File: config.mk
export PLATFORM = ihp-sg13g2
export DESIGN_NAME = mem_port_arbiter_flat
export DESIGN_NICKNAME = d
export VERILOG_FILES = /design/src/rtl/mem_arb_pkg.sv /design/src/rtl/mem_port_arbiter_if.sv /design/src/rtl/mem_arb_picker.sv /design/src/rtl/mem_port_arbiter.sv /design/src/flat_wrapper.sv
export SDC_FILE = /design/constraint.sdc
export NUM_CORES = 1
export LEC_CHECK = 0
export BUFFER_PORTS_ARGS = -buffer_cell sg13g2_buf_2
export CAP_MARGIN = 20
export CORE_MARGIN = 25
export CORE_UTILIZATION = 43
export DETAILED_ROUTE_END_ITERATION = 6
export GPL_TIMING_DRIVEN = 0
export HOLD_SLACK_MARGIN = 0.15
export PLACE_DENSITY_LB_ADDON = 0.1
export REMOVE_ABC_BUFFERS = 1
export SLEW_MARGIN = 0
export SYNTH_ARGS = -nofsm -noshare
export SYNTH_HDL_FRONTEND = slang
export SYNTH_HIERARCHICAL = 1
export SYNTH_SLANG_ARGS = --single-unit
File: constraint.sdc
create_clock -name clk -period 1.3 [get_ports clk]
set_input_delay 0.13 -clock clk [delete_from_list [all_inputs] [get_ports clk]]
set_output_delay 0.13 -clock clk [all_outputs]
set_load 0.01 [all_outputs]
File: src/rtl/mem_arb_pkg.sv
// Shared definitions for the memory port arbiter.
//   arb_state_e : arbiter FSM states (IDLE / ACCESS / RESP)
//   HOST/INST/DATA : requester indices (host loader, inst fetch, data port)
package mem_arb_pkg;

  typedef enum logic [1:0] {
    IDLE,
    ACCESS,
    RESP
  } arb_state_e;

  localparam int unsigned HOST = 0;
  localparam int unsigned INST = 1;
  localparam int unsigned DATA = 2;

endpackage

File: src/rtl/mem_port_arbiter_if.sv
// Bus bundle between the requesters, the arbiter and the memory model.
//   req_*  : per-requester request channel, flattened, slice i = requester i
//   resp_* : per-requester response channel; resp_rdata is shared
//   mem_*  : single-port synchronous memory, one-cycle read latency
// Modports: slave = arbiter view, master = requesters + memory view.
interface mem_port_arbiter_if #(
  parameter int unsigned NREQ   = 3,
  parameter int unsigned ADDR_W = 32,
  parameter int unsigned DATA_W = 32
);
  localparam int unsigned STRB_W = DATA_W / 8;

  logic [NREQ-1:0]        req_valid;
  logic [NREQ-1:0]        req_ready;
  logic [NREQ*ADDR_W-1:0] req_addr;
  logic [NREQ*STRB_W-1:0] req_wstrb;
  logic [NREQ*DATA_W-1:0] req_wdata;
  logic [NREQ-1:0]        resp_valid;
  logic [NREQ-1:0]        resp_ready;
  logic [DATA_W-1:0]      resp_rdata;
  logic                   mem_en;
  logic [STRB_W-1:0]      mem_wstrb;
  logic [ADDR_W-1:0]      mem_addr;
  logic [DATA_W-1:0]      mem_wdata;
  logic [DATA_W-1:0]      mem_rdata;

  modport slave (
    input  req_valid, req_addr, req_wstrb, req_wdata, resp_ready, mem_rdata,
    output req_ready, resp_valid, resp_rdata, mem_en, mem_wstrb, mem_addr, mem_wdata
  );

  modport master (
    output req_valid, req_addr, req_wstrb, req_wdata, resp_ready, mem_rdata,
    input  req_ready, resp_valid, resp_rdata, mem_en, mem_wstrb, mem_addr, mem_wdata
  );

endinterface

File: src/rtl/mem_arb_picker.sv
// Combinational winner selection for the memory port arbiter.
// The host (index 0) always wins when valid. Among the remaining requesters:
//   MEM_ARB_RR_EN defined   : round-robin starting at ptr
//   MEM_ARB_RR_EN undefined : fixed priority, highest index wins (ptr ignored)
// Ports:
//   req_valid : pending requests, one bit per requester
//   ptr       : round-robin start index (1..NREQ-1)
//   any       : some requester is valid
//   grant     : one-hot winner (zero when any=0)
//   idx       : winner index
module mem_arb_picker
  import mem_arb_pkg::*;
#(
  parameter int unsigned NREQ  = 3,
  parameter int unsigned IDX_W = $clog2(NREQ)
) (
  input  logic [NREQ-1:0]  req_valid,
  input  logic [IDX_W-1:0] ptr,
  output logic             any,
  output logic [NREQ-1:0]  grant,
  output logic [IDX_W-1:0] idx
);

`ifdef MEM_ARB_RR_EN
  int unsigned cand;

  always_comb begin
    any   = 1'b0;
    grant = '0;
    idx   = '0;
    cand  = 0;
    if (req_valid[HOST]) begin
      any         = 1'b1;
      grant[HOST] = 1'b1;
      idx         = IDX_W'(HOST);
    end else begin
      // walk indices 1..NREQ-1 circularly, starting at ptr
      for (int unsigned k = 0; k < NREQ - 1; k++) begin
        cand = ((32'(ptr) - 1 + k) % (NREQ - 1)) + 1;
        if (!any && req_valid[IDX_W'(cand)]) begin
          any                 = 1'b1;
          grant[IDX_W'(cand)] = 1'b1;
          idx                 = IDX_W'(cand);
        end
      end
    end
  end
`else
  logic unused_ptr;
  assign unused_ptr = ^ptr;

  always_comb begin
    any   = 1'b0;
    grant = '0;
    idx   = '0;
    // ascending scan, later hits overwrite: highest valid index wins
    for (int unsigned i = 1; i < NREQ; i++) begin
      if (req_valid[i]) begin
        any = 1'b1;
        idx = IDX_W'(i);
      end
    end
    if (req_valid[HOST]) begin
      any = 1'b1;
      idx = IDX_W'(HOST);
    end
    if (any) grant[idx] = 1'b1;
  end
`endif

endmodule

File: src/rtl/mem_port_arbiter.sv
// Shares the single-port data memory between host, inst fetch and data port.
// One transaction at a time: accept in IDLE (memory strobed combinationally),
// capture read data in ACCESS, present response in RESP until taken.
// Writes complete with a response carrying rdata 0.
// Optional feature: define MEM_ARB_RR_EN for round-robin among non-host
// requesters; otherwise the highest index wins.
// Ports:
//   clk : clock, rising edge
//   rst : synchronous active-high reset
//   bus : request/response/memory bundle, arbiter (slave) view
module mem_port_arbiter
  import mem_arb_pkg::*;
#(
  parameter int unsigned NREQ   = 3,
  parameter int unsigned ADDR_W = 32,
  parameter int unsigned DATA_W = 32
) (
  input logic               clk,
  input logic               rst,
  mem_port_arbiter_if.slave bus
);

  localparam int unsigned STRB_W = DATA_W / 8;
  localparam int unsigned IDX_W  = $clog2(NREQ);

  arb_state_e        state, state_nxt;
  logic [IDX_W-1:0]  gidx_q;
  logic [IDX_W-1:0]  ptr_q;
  logic              wr_q;
  logic [DATA_W-1:0] rdata_q;

  logic              pick_any;
  logic [NREQ-1:0]   pick_grant;
  logic [IDX_W-1:0]  pick_idx;
  logic              accept;
  logic [ADDR_W-1:0] sel_addr;
  logic [STRB_W-1:0] sel_wstrb;
  logic [DATA_W-1:0] sel_wdata;

  mem_arb_picker #(
    .NREQ  (NREQ),
    .IDX_W (IDX_W)
  ) u_picker (
    .req_valid (bus.req_valid),
    .ptr       (ptr_q),
    .any       (pick_any),
    .grant     (pick_grant),
    .idx       (pick_idx)
  );

  assign sel_addr  = bus.req_addr[32'(pick_idx) * ADDR_W +: ADDR_W];
  assign sel_wstrb = bus.req_wstrb[32'(pick_idx) * STRB_W +: STRB_W];
  assign sel_wdata = bus.req_wdata[32'(pick_idx) * DATA_W +: DATA_W];

  // no grant while reset is asserted, so a request is never lost to reset
  assign accept = (state == IDLE) && pick_any && !rst;

  always_comb begin
    state_nxt      = state;
    bus.req_ready  = '0;
    bus.mem_en     = 1'b0;
    bus.mem_addr   = '0;
    bus.mem_wstrb  = '0;
    bus.mem_wdata  = '0;
    bus.resp_valid = '0;
    bus.resp_rdata = '0;
    unique case (state)
      IDLE: begin
        if (accept) begin
          bus.req_ready = pick_grant;
          bus.mem_en    = 1'b1;
          bus.mem_addr  = sel_addr & ~ADDR_W'(3);
          bus.mem_wstrb = sel_wstrb;
          bus.mem_wdata = sel_wdata;
          state_nxt     = ACCESS;
        end
      end
      ACCESS: state_nxt = RESP;
      RESP: begin
        bus.resp_valid[gidx_q] = 1'b1;
        bus.resp_rdata         = rdata_q;
        if (bus.resp_ready[gidx_q]) state_nxt = IDLE;
      end
      default: state_nxt = IDLE;
    endcase
  end

  always_ff @(posedge clk) begin
    if (rst) begin
      state   <= IDLE;
      gidx_q  <= '0;
      ptr_q   <= IDX_W'(INST);
      wr_q    <= 1'b0;
      rdata_q <= '0;
    end else begin
      state <= state_nxt;
      if (accept) begin
        gidx_q <= pick_idx;
        wr_q   <= |sel_wstrb;
        if (pick_idx != IDX_W'(HOST))
          ptr_q <= (pick_idx == IDX_W'(NREQ - 1)) ? IDX_W'(INST) : pick_idx + 1'b1;
      end
      if (state == ACCESS) rdata_q <= wr_q ? '0 : bus.mem_rdata;
    end
  end

endmodule

File: src/flat_wrapper.sv
// flat-port wrapper written by rule: the top's interface ports become plain ports
module mem_port_arbiter_flat import mem_arb_pkg::*;
#(
  parameter int unsigned NREQ   = 3,
  parameter int unsigned ADDR_W = 32,
  parameter int unsigned DATA_W = 32
)
  (clk, rst, bus_req_valid, bus_req_addr, bus_req_wstrb, bus_req_wdata, bus_resp_ready, bus_mem_rdata, bus_req_ready, bus_resp_valid, bus_resp_rdata, bus_mem_en, bus_mem_wstrb, bus_mem_addr, bus_mem_wdata);
  mem_port_arbiter_if #(.NREQ(NREQ), .ADDR_W(ADDR_W), .DATA_W(DATA_W)) bus_i ();
  input logic clk;
  input logic rst;
  input wire logic [$bits(bus_i.req_valid)-1:0] bus_req_valid;
  input wire logic [$bits(bus_i.req_addr)-1:0] bus_req_addr;
  input wire logic [$bits(bus_i.req_wstrb)-1:0] bus_req_wstrb;
  input wire logic [$bits(bus_i.req_wdata)-1:0] bus_req_wdata;
  input wire logic [$bits(bus_i.resp_ready)-1:0] bus_resp_ready;
  input wire logic [$bits(bus_i.mem_rdata)-1:0] bus_mem_rdata;
  output wire logic [$bits(bus_i.req_ready)-1:0] bus_req_ready;
  output wire logic [$bits(bus_i.resp_valid)-1:0] bus_resp_valid;
  output wire logic [$bits(bus_i.resp_rdata)-1:0] bus_resp_rdata;
  output wire logic [$bits(bus_i.mem_en)-1:0] bus_mem_en;
  output wire logic [$bits(bus_i.mem_wstrb)-1:0] bus_mem_wstrb;
  output wire logic [$bits(bus_i.mem_addr)-1:0] bus_mem_addr;
  output wire logic [$bits(bus_i.mem_wdata)-1:0] bus_mem_wdata;
  assign bus_i.req_valid = bus_req_valid;
  assign bus_i.req_addr = bus_req_addr;
  assign bus_i.req_wstrb = bus_req_wstrb;
  assign bus_i.req_wdata = bus_req_wdata;
  assign bus_i.resp_ready = bus_resp_ready;
  assign bus_i.mem_rdata = bus_mem_rdata;
  assign bus_req_ready = bus_i.req_ready;
  assign bus_resp_valid = bus_i.resp_valid;
  assign bus_resp_rdata = bus_i.resp_rdata;
  assign bus_mem_en = bus_i.mem_en;
  assign bus_mem_wstrb = bus_i.mem_wstrb;
  assign bus_mem_addr = bus_i.mem_addr;
  assign bus_mem_wdata = bus_i.mem_wdata;
  mem_port_arbiter #(.NREQ(NREQ), .ADDR_W(ADDR_W), .DATA_W(DATA_W)) u_core (.clk(clk), .rst(rst), .bus(bus_i));
endmodule
==> results.py, run 1 <==
metrics = {
    "setup_path": {
        "slowest_stage": "nor2b_2",
        "r2r_slack_ps": 130,
        "worstPathRequired_ps": 1170,
        "worstPathMaxFanout": 8,
        "arrival_ps": 1120,
        "worstSetupEndpointType": "primary output",
        "crit_buf_inv": 5,
        "cp-start-kind": "input pin",
        "worstPathCellList": "buf_2, nor2b_2, buf_8, buf_8, buf_8, mux2_1, a22oi_1, nor2_2, buf_2",
        "critical_path_class": "in -> out",
        "cpLargestDelayFamily": "buffers and inverters",
        "crit_top_cell": "buf_8",
        "slowest_delay_ps": 180,
    },
    "cells_and_area": {
        "final_area_um2": 11250,
        "syn2layout_area_growth_pct": 69.70,
        "mostFrequentLayoutCells": "buf_2 (355), mux2_1 (68), a22oi_1 (66)",
        "mostFrequentLayoutCell": "buf_2",
        "final_layout_size_suffix_gt1_share_pct": 49.18,
        "layout.cells.non_filler": 913,
        "nets": 1156,
        "post-route-util_pct": 75.38,
        "antenna_cells": 0,
    },
    "min_path": {
        "worstHoldPathType": "in -> reg",
    },
    "floorplanning": {
        "floorplan.initialDensity_pct": 44.42,
        "rows": 32,
        "io_pins": 351,
        "core-area_um2": 14920,
        "fp.dieW_um": 174.2,
        "n_tap_cell": 0,
        "die_height_um": 174.2,
        "dieArea_um2": 30330,
    },
    "global_route": {
        "antenna_found_initial": 0,
        "grt_pass1_vias": 5233,
        "grt_overflow": 0,
        "grt.total_usage_pct": 13.26,
        "grt_pass1_wl_mm": 43.39,
        "grt_max_degree": 9,
    },
    "power": {
        "power_leakage_nw": 328.3,
        "vdd_drop_max_mv": 7.804,
        "power_density_nw_per_um2": 313.5,
    },
    "clock_tree": {
        "cts_buffer_depth": 2,
        "clock_sinks": 37,
        "clkTransAtPathRegs_ps": 40,
        "cts_tree": "built",
        "cts_root_buffer": "buf_4",
        "cts_max_level": 3,
        "clock_latency_ps": 220,
        "numCtsBuffers": 9,
    },
    "place": {
        "dp.cells": 855,
        "hpwl_mm": 27.05,
        "dpl_cell_area_um2": 9816,
        "io_buffer_count": 342,
        "place.gp.congestion": 0.7400,
    },
    "route": {
        "drtAntennaViolNets": 0,
        "vias": 5139,
        "drt_iter0_drc": 328,
        "firstDrtPassIters": 5,
        "wire_per_inst_um": 35.12,
        "avgViaCountPerCell": 5.629,
        "route.detailed.drc": 0,
        "totalWireLength_mm": 32.06,
    },
    "run_status": {
        "outcome": "finished clean",
    },
    "timing": {
        "fmax_mhz": 800.4,
        "period_minus_slack_ps": 1249,
        "min_period_over_period_pct": 96.11,
        "hold_viol": 0,
        "tightest_slew_ps": 195.7,
        "worst_hold_slack_ps": 183.5,
        "rsz0062_at_grt": "yes",
        "slew_viol_final": 0,
        "setup_viol": 0,
        "finClkSkew_ps": 5.339,
        "relSlewSlack_pct": 92.19,
        "drv_fanout": 0,
    },
    "run": {
        "max_cap_violations": 0,
    },
    "logic_synthesis": {
        "yosys_warnings": 5,
        "synth_area_um2": 6628,
        "avgSynthCellArea_um2": 14.50,
        "synthCells": 457,
    },
}
final cells by class:
cell class	instances	area (µm²)
clock buffer	9	130.6
clock inverter	3	16.33
fill	712	3674
inverter	6	45.36
multi-input combinational	357	4075
sequential	37	1816
tie	39	283.0
timing repair buffer	462	4881
worst register-to-register path, delay by kind of cell (launching register included):
family                 cells  stage delay, ps
AND/OR/NAND/NOR            2             170
AO/OA/AOI/OAI              1              70
flip-flops                 1             210
buffers and inverters      3             590
where the power goes:
group	switching, W	internal [W]	total [W]
Sequential	0.0000255	0.00163	0.00166
Combinational	0.000592	0.000748	0.00134
Clock	0.000267	0.000261	0.000527
Total	0.000884	0.00264	0.00353
stage by stage:
step / power [W] / setup slack [ps] / TNS [ps]
after global placement: 0.002758 / -3981 / -296320
after detailed placement: 0.002771 / -432.7 / -16490
after floorplan: 0.002248 / -2655 / -172200
after global routing: 0.003676 / -30.00 / -558.4
after CTS: 0.003399 / -12.26 / -24.11
final: 0.003526 / 50.55 / 0
flip-flops by register name, indices dropped and copies added (netlist names):
signal / flops
u_core/gidx_q: 2
u_core/wr_q: 1
u_core/rdata_q: 32
u_core/state: 2
layer usage:
metal   vias to the layer above  GRT usage [%]  wire length [µm]  part of all wire, %
Metal1                     2502              -                 -                    -
Metal2                     2423          31.17             15440                   48
Metal3                      210          22.54             15280                   48
Metal4                        4         0.2320              1336                  4.2
Metal5                        -              0                 5                0.016
worst paths after layout:
| kind | start | cells after the start | endpoint |
|---|---|---|---|
| setup reg to reg | u_core/state[1] | 6 | u_core/rdata_q[13] |
| setup / recovery | bus_req_valid[2] | 9 | bus_mem_wdata[28] |
| hold / removal | rst | 3 | u_core/rdata_q[11] |
| hold reg to reg | u_core/rdata_q[12] | 2 | u_core/rdata_q[12] |
repair_timing:
action	CTS	global route
setup endpoints to repair	101	91
pin swaps	2	20
hold endpoints to repair	33	0
setup buffers	5	10
hold buffers	33	0
resized for setup	62	60
Power figures use the tool's default switching activity.
==> run 2, diff against run 1 <==
--- a/config.mk
+++ b/config.mk
@@ -13,7 +13,6 @@
 export GPL_TIMING_DRIVEN = 0
 export HOLD_SLACK_MARGIN = 0.15
 export PLACE_DENSITY_LB_ADDON = 0.1
-export REMOVE_ABC_BUFFERS = 1
 export SLEW_MARGIN = 0
 export SYNTH_ARGS = -nofsm -noshare
 export SYNTH_HDL_FRONTEND = slang
==> results.py, run 2 (synthesized netlist as in run 1, its figures left out) <==
metrics = {
    "setup_path": {
        "r2r.worst_path.cells": 10,
        "r2r_end": "u_core/gidx_q[1]",
        "path_depth": 10,
        "cpLargestDelayFamily": "buffers and inverters",
        "worstPathRequired_ps": 1170,
        "worstPathMaxFanout": 8,
        "slowest_stage": "mux2_1",
        "cp-start-kind": "input pin",
        "worstSetupEndpointType": "primary output",
        "critical_path_class": "in -> out",
        "slowest_delay_ps": 190,
        "startpoint": "bus_req_valid[2]",
        "r2r_start": "u_core/state[0]",
        "worstPathCellList": "buf_2, nor2b_2, buf_8, buf_16, buf_4, buf_8, mux2_1, a22oi_1, nor2_2, buf_2",
        "arrival_ps": 1140,
        "r2r_slack_ps": 80,
        "crit_buf_inv": 6,
        "crit_end": "bus_mem_addr[12]",
    },
    "route": {
        "totalWireLength_mm": 30.03,
        "drtAntennaViolNets": 0,
        "route.detailed.drc": 0,
        "vias": 5140,
        "drt_iter0_drc": 393,
        "firstDrtPassIters": 5,
        "avgViaCountPerCell": 5.439,
        "wire_per_inst_um": 31.78,
    },
    "timing": {
        "setup_viol": 0,
        "finClkSkew_ps": 2.799,
        "min_period_over_period_pct": 98.00,
        "fmax_mhz": 784.9,
        "relSlewSlack_pct": 92.73,
        "rsz0062_at_grt": "yes",
        "hold_viol": 0,
        "drv_fanout": 0,
        "tightest_slew_ps": 182.3,
        "period_minus_slack_ps": 1274,
        "slew_viol_final": 0,
        "setup_tns_ps": 0,
    },
    "cells_and_area": {
        "mostFrequentLayoutCells": "buf_2 (362), mux2_1 (68), a22oi_1 (66)",
        "nets": 1188,
        "final_layout_size_suffix_gt1_share_pct": 49.63,
        "largest_register": "u_core/rdata_q",
        "post-route-util_pct": 80.87,
        "final_area_um2": 12070,
        "largest_reg_flops": 32,
        "syn2layout_area_growth_pct": 82.07,
        "antenna_cells": 0,
        "layout.cells.non_filler": 945,
        "largest_registers": "u_core/rdata_q (32), u_core/gidx_q (2), u_core/state (2)",
        "mostFrequentLayoutCell": "buf_2",
        "fillCellCount": 640,
    },
    "clock_tree": {
        "cts_max_level": 3,
        "numCtsBuffers": 9,
        "clkTransAtPathRegs_ps": 40,
        "cts_buffer_depth": 2,
        "clock_sinks": 37,
        "clock_latency_ps": 230,
        "cts_root_buffer": "buf_4",
        "cts_tree": "built",
    },
    "floorplanning": {
        "io_pins": 351,
        "fp.dieW_um": 174.2,
        "die_height_um": 174.2,
        "rows": 32,
        "floorplan.initialDensity_pct": 44.42,
        "dieArea_um2": 30330,
        "n_tap_cell": 0,
        "core-area_um2": 14920,
    },
    "place": {
        "hpwl_mm": 25.65,
        "place.gp.congestion": 0.6826,
        "io_buffer_count": 341,
        "dp.cells": 878,
        "dpl_cell_area_um2": 10300,
    },
    "power": {
        "power.share.clock_pct": 14.3,
        "seq_power_share_pct": 45.0,
        "vdd_drop_max_mv": 18.11,
        "power_frac_comb_pct": 40.7,
        "p_sw_w": 0.0009012,
        "p_int_w": 0.002781,
        "power_leakage_nw": 301.6,
        "power_density_nw_per_um2": 305.2,
        "switching_share_pct": 24.47,
    },
    "global_route": {
        "grt_overflow": 0,
        "grt_max_degree": 9,
        "antenna_found_initial": 0,
        "grt.total_usage_pct": 12.58,
        "grt_pass1_wl_mm": 42.05,
        "grt_pass1_vias": 5304,
    },
    "run_status": {
        "outcome": "finished clean",
    },
    "run": {
        "max_cap_violations": 0,
    },
    "min_path": {
        "worstHoldPathType": "in -> reg",
    },
}
[run 2: stage by stage]
step | setup WS (ps) | hold WS (ps) | total power, W
6_report | 26.03 | 174.8 | 0.003682
5_1_grt | -42.11 | 158.8 | 0.003839
4_1_cts | -13.16 | 152.4 | 0.003589
3_5_place_dp | -500.7 | 285.5 | 0.002876
3_3_place_gp | 3.390 | 280.0 | 0.002796
2_1_floorplan | 269.1 | 245.1 | 0.002328
[run 2: timing repair]
| action | 4_1_cts | 5_1_grt |
|---|---|---|
| pin swaps | 12 | 37 |
| endpoints found under the setup margin | 88 | 89 |
| setup buffers | 22 | 6 |
| hold buffers | 36 | 0 |
| gates resized for setup | 79 | 51 |
| hold endpoints to repair | 32 | 0 |
[run 2: power by group through the flow]
| stage | clock, W | sequential (W) | combinational (W) |
|---|---|---|---|
| after floorplan | 0 | 0.00167 | 0.000661 |
| after global placement | 0 | 0.00167 | 0.00112 |
| after detailed placement | 0 | 0.00167 | 0.00120 |
| after CTS | 0.000535 | 0.00166 | 0.00140 |
| after global routing | 0.000583 | 0.00166 | 0.00160 |
| final | 0.000526 | 0.00166 | 0.00150 |
[run 2: cell type report]
type	instances	area, µm²	share of cell area (%)
clock inverters	3	16.33	0.1353
plain buffers	51	867.3	7.187
flip-flops and latches	37	1816	15.05
tie cells	39	283.0	2.346
multi-input cells	357	4066	33.69
repair buffers	443	4841	40.11
inverters	6	47.17	0.3909
clock buffers	9	130.6	1.083
[run 2: how the worst min path moves through the flow]
| stage | cells after the start | from | slack [ps] | endpoint |
|---|---|---|---|---|
| floorplan | 2 | bus_mem_rdata[24] | 250 | u_core/rdata_q[24] |
| global placement | 2 | u_core/rdata_q[25] | 280 | u_core/rdata_q[25] |
| detailed placement | 2 | u_core/rdata_q[2] | 290 | u_core/rdata_q[2] |
| CTS | 4 | bus_resp_ready[2] | 150 | u_core/state[1] |
| global route | 4 | bus_resp_ready[2] | 160 | u_core/state[1] |
| finish | 4 | bus_resp_ready[2] | 170 | u_core/state[1] |
[run 2: worst register-to-register path: stages (launching register included)]
cell and delay [ps]:
dfrbpq_2 210, nor3_2 130, buf_1 100, buf_1 70, buf_1 60, buf_1 60
buf_1 60, buf_1 60, buf_1 110, mux2_1 180, and2_1 70
[run 2: per-layer routing]
metal   wire length [µm]  up-vias  GRT usage [%]
Metal5                 0        -              0
Metal4              1060        0         0.3190
Metal1                 -     2575              -
Metal2             15980     2403          32.06
Metal3             12990      162          19.36
==> run 3, diff against run 2 <==
--- a/config.mk
+++ b/config.mk
@@ -7,8 +7,9 @@
 export LEC_CHECK = 0
 export BUFFER_PORTS_ARGS = -buffer_cell sg13g2_buf_2
 export CAP_MARGIN = 20
-export CORE_MARGIN = 25
+export CORE_MARGIN = 20
 export CORE_UTILIZATION = 43
+export CTS_CLUSTER_DIAMETER = 100
 export DETAILED_ROUTE_END_ITERATION = 6
 export GPL_TIMING_DRIVEN = 0
 export HOLD_SLACK_MARGIN = 0.15
==> constraint.sdc (replaced) <==
create_clock -name clk -period 1.3 [get_ports clk]
set_input_delay 0.13 -clock clk [delete_from_list [all_inputs] [get_ports clk]]
set_output_delay 0.13 -clock clk [all_outputs]
set_load 0.02 [all_outputs]
==> results.py, run 3 (synthesized netlist as in run 1, its figures left out) <==
metrics = {
    "place": {
        "place_ws_ps": -499.0,
        "dp.cells": 878,
        "hpwl_mm": 23.90,
        "io_buffer_count": 341,
        "place.gp.congestion": 0.7185,
    },
    "route": {
        "drtAntennaViolNets": 0,
        "drt_iter0_drc": 614,
        "route.detailed.drc": 0,
        "wl_metal4_mm": 2.824,
        "wl_metal2_mm": 16.77,
        "avgViaCountPerCell": 6.012,
        "firstDrtPassIters": 6,
        "dr_wl_metal3_mm": 13.32,
        "wire_per_inst_um": 34.77,
        "vias": 5693,
        "totalWireLength_mm": 32.93,
    },
    "global_route": {
        "grt_pass1_wl_mm": 42.24,
        "grt.total_usage_pct": 14.53,
        "antenna_found_initial": 0,
        "grt_pass1_vias": 5433,
        "grt_max_degree": 9,
        "grt_overflow": 0,
    },
    "power": {
        "power_density_nw_per_um2": 310.2,
        "power_leakage_nw": 302.7,
        "vdd_drop_max_mv": 5.092,
    },
    "floorplanning": {
        "floorplan.initialDensity_pct": 44.25,
        "n_tap_cell": 0,
        "rows": 32,
        "io_pins": 351,
        "fp.dieW_um": 164.2,
        "die_height_um": 164.2,
        "core-area_um2": 14980,
        "dieArea_um2": 26950,
    },
    "timing": {
        "period_minus_slack_ps": 1357,
        "drv_fanout": 0,
        "setup_tns_ps": -497.4,
        "relSlewSlack_pct": 92.67,
        "min_period_over_period_pct": 104.4,
        "slew_viol_final": 0,
        "finClkSkew_ps": 5.368,
        "hold_viol": 0,
        "worst_hold_slack_ps": 172.2,
        "finalWorstSetupSlack_ps": -57.08,
        "rsz0062_at_grt": "yes",
        "fmax_mhz": 736.9,
        "tightest_slew_ps": 183.8,
        "setup_viol": 27,
    },
    "min_path": {
        "worstHoldPathType": "in -> reg",
    },
    "cells_and_area": {
        "post-route-util_pct": 85.28,
        "largest_reg_flops": 32,
        "multi_input_area_um2": 4117,
        "layout.cells.non_filler": 947,
        "fillCellCount": 518,
        "final_layout_size_suffix_gt1_share_pct": 51.11,
        "largest_registers": "u_core/rdata_q (32), u_core/gidx_q (2), u_core/state (2)",
        "mostFrequentLayoutCells": "buf_2 (311), buf_8 (71), mux2_1 (68)",
        "final-seq-area_um2": 1816,
        "nets": 1190,
        "syn2layout_area_growth_pct": 92.75,
        "largest_register": "u_core/rdata_q",
        "mostFrequentLayoutCell": "buf_2",
        "antenna_cells": 0,
    },
    "run_status": {
        "violations": "setup timing",
        "outcome": "finished, violations left",
    },
    "setup_path": {
        "worstSetupEndpointType": "primary output",
        "cp-start-kind": "input pin",
        "worstPathMaxFanout": 8,
        "worstPathRequired_ps": 1170,
        "critical_path_class": "in -> out",
        "arrival_ps": 1230,
    },
    "clock_tree": {
        "cts_root_buffer": "buf_4",
        "cts_tree": "built",
        "clkTransAtPathRegs_ps": 40,
        "clock_sinks": 37,
        "numCtsBuffers": 9,
        "cts_max_level": 3,
        "clock_latency_ps": 220,
        "cts_buffer_depth": 2,
    },
    "run": {
        "max_cap_violations": 0,
    },
}
==> run 3: area by class of cell <==
type	count	share of cell area, %
sequential	37	14.22
timing repair buffer	443	42.66
multi-input combinational	357	32.23
clock buffer	9	1.023
clock inverter	3	0.1278
buffer	53	7.158
inverter	6	0.3693
tie	39	2.216
==> run 3: path summary, 6_finish.rpt <==
kind | startpoint | endpoint | slack (ps) | depth (start not counted)
max | bus_req_valid[0] | bus_mem_wdata[11] | -60 | 12
min | rst | u_core/rdata_q[0] | 170 | 3
max reg2reg | u_core/state[1] | u_core/gidx_q[1] | 120 | 9
min reg2reg | u_core/rdata_q[1] | u_core/rdata_q[1] | 290 | 2
==> run 3: timing repair <==
| action | 4_1_cts | 5_1_grt |
|---|---|---|
| setup buffers | 22 | 9 |
| gates resized for setup | 108 | 84 |
| hold endpoints to repair | 33 | 0 |
| pin swaps | 32 | 28 |
| hold buffers | 34 | 0 |
| setup endpoints to repair | 90 | 86 |
==> run 3: metrics by stage <==
step / power [W] / cell area [µm²]
floorplan: 0.002392 / 6897
global placement: 0.002856 / 9990
detailed placement: 0.002935 / 10300
CTS: 0.003745 / 11940
global route: 0.004111 / 12780
finish: 0.003962 / 12780
==> run 3: worst max-delay path, cell delays in order <==
cell,delay [ps]
buf_2,80
nor2_2,70
and2_2,120
buf_1,80
inv_2,50
buf_4,90
buf_8,90
buf_1,90
buf_4,110
a22oi_1,150
nor2_2,90
buf_8,90
==> run 3: metal layers <==
metal / global-route usage (%) / share of wire [%] / up-vias
Metal5: 0 / 0.024 / -
Metal4: 0.9063 / 8.6 / 4
Metal3: 21.18 / 40 / 381
Metal2: 38.15 / 51 / 2731
Metal1: - / - / 2577
==> run 3: where the power goes <==
part,internal [W],total (W),switching [W]
Clock,0.000261,0.000531,0.000270
Sequential,0.00163,0.00166,0.0000267
Combinational,0.00102,0.00177,0.000747
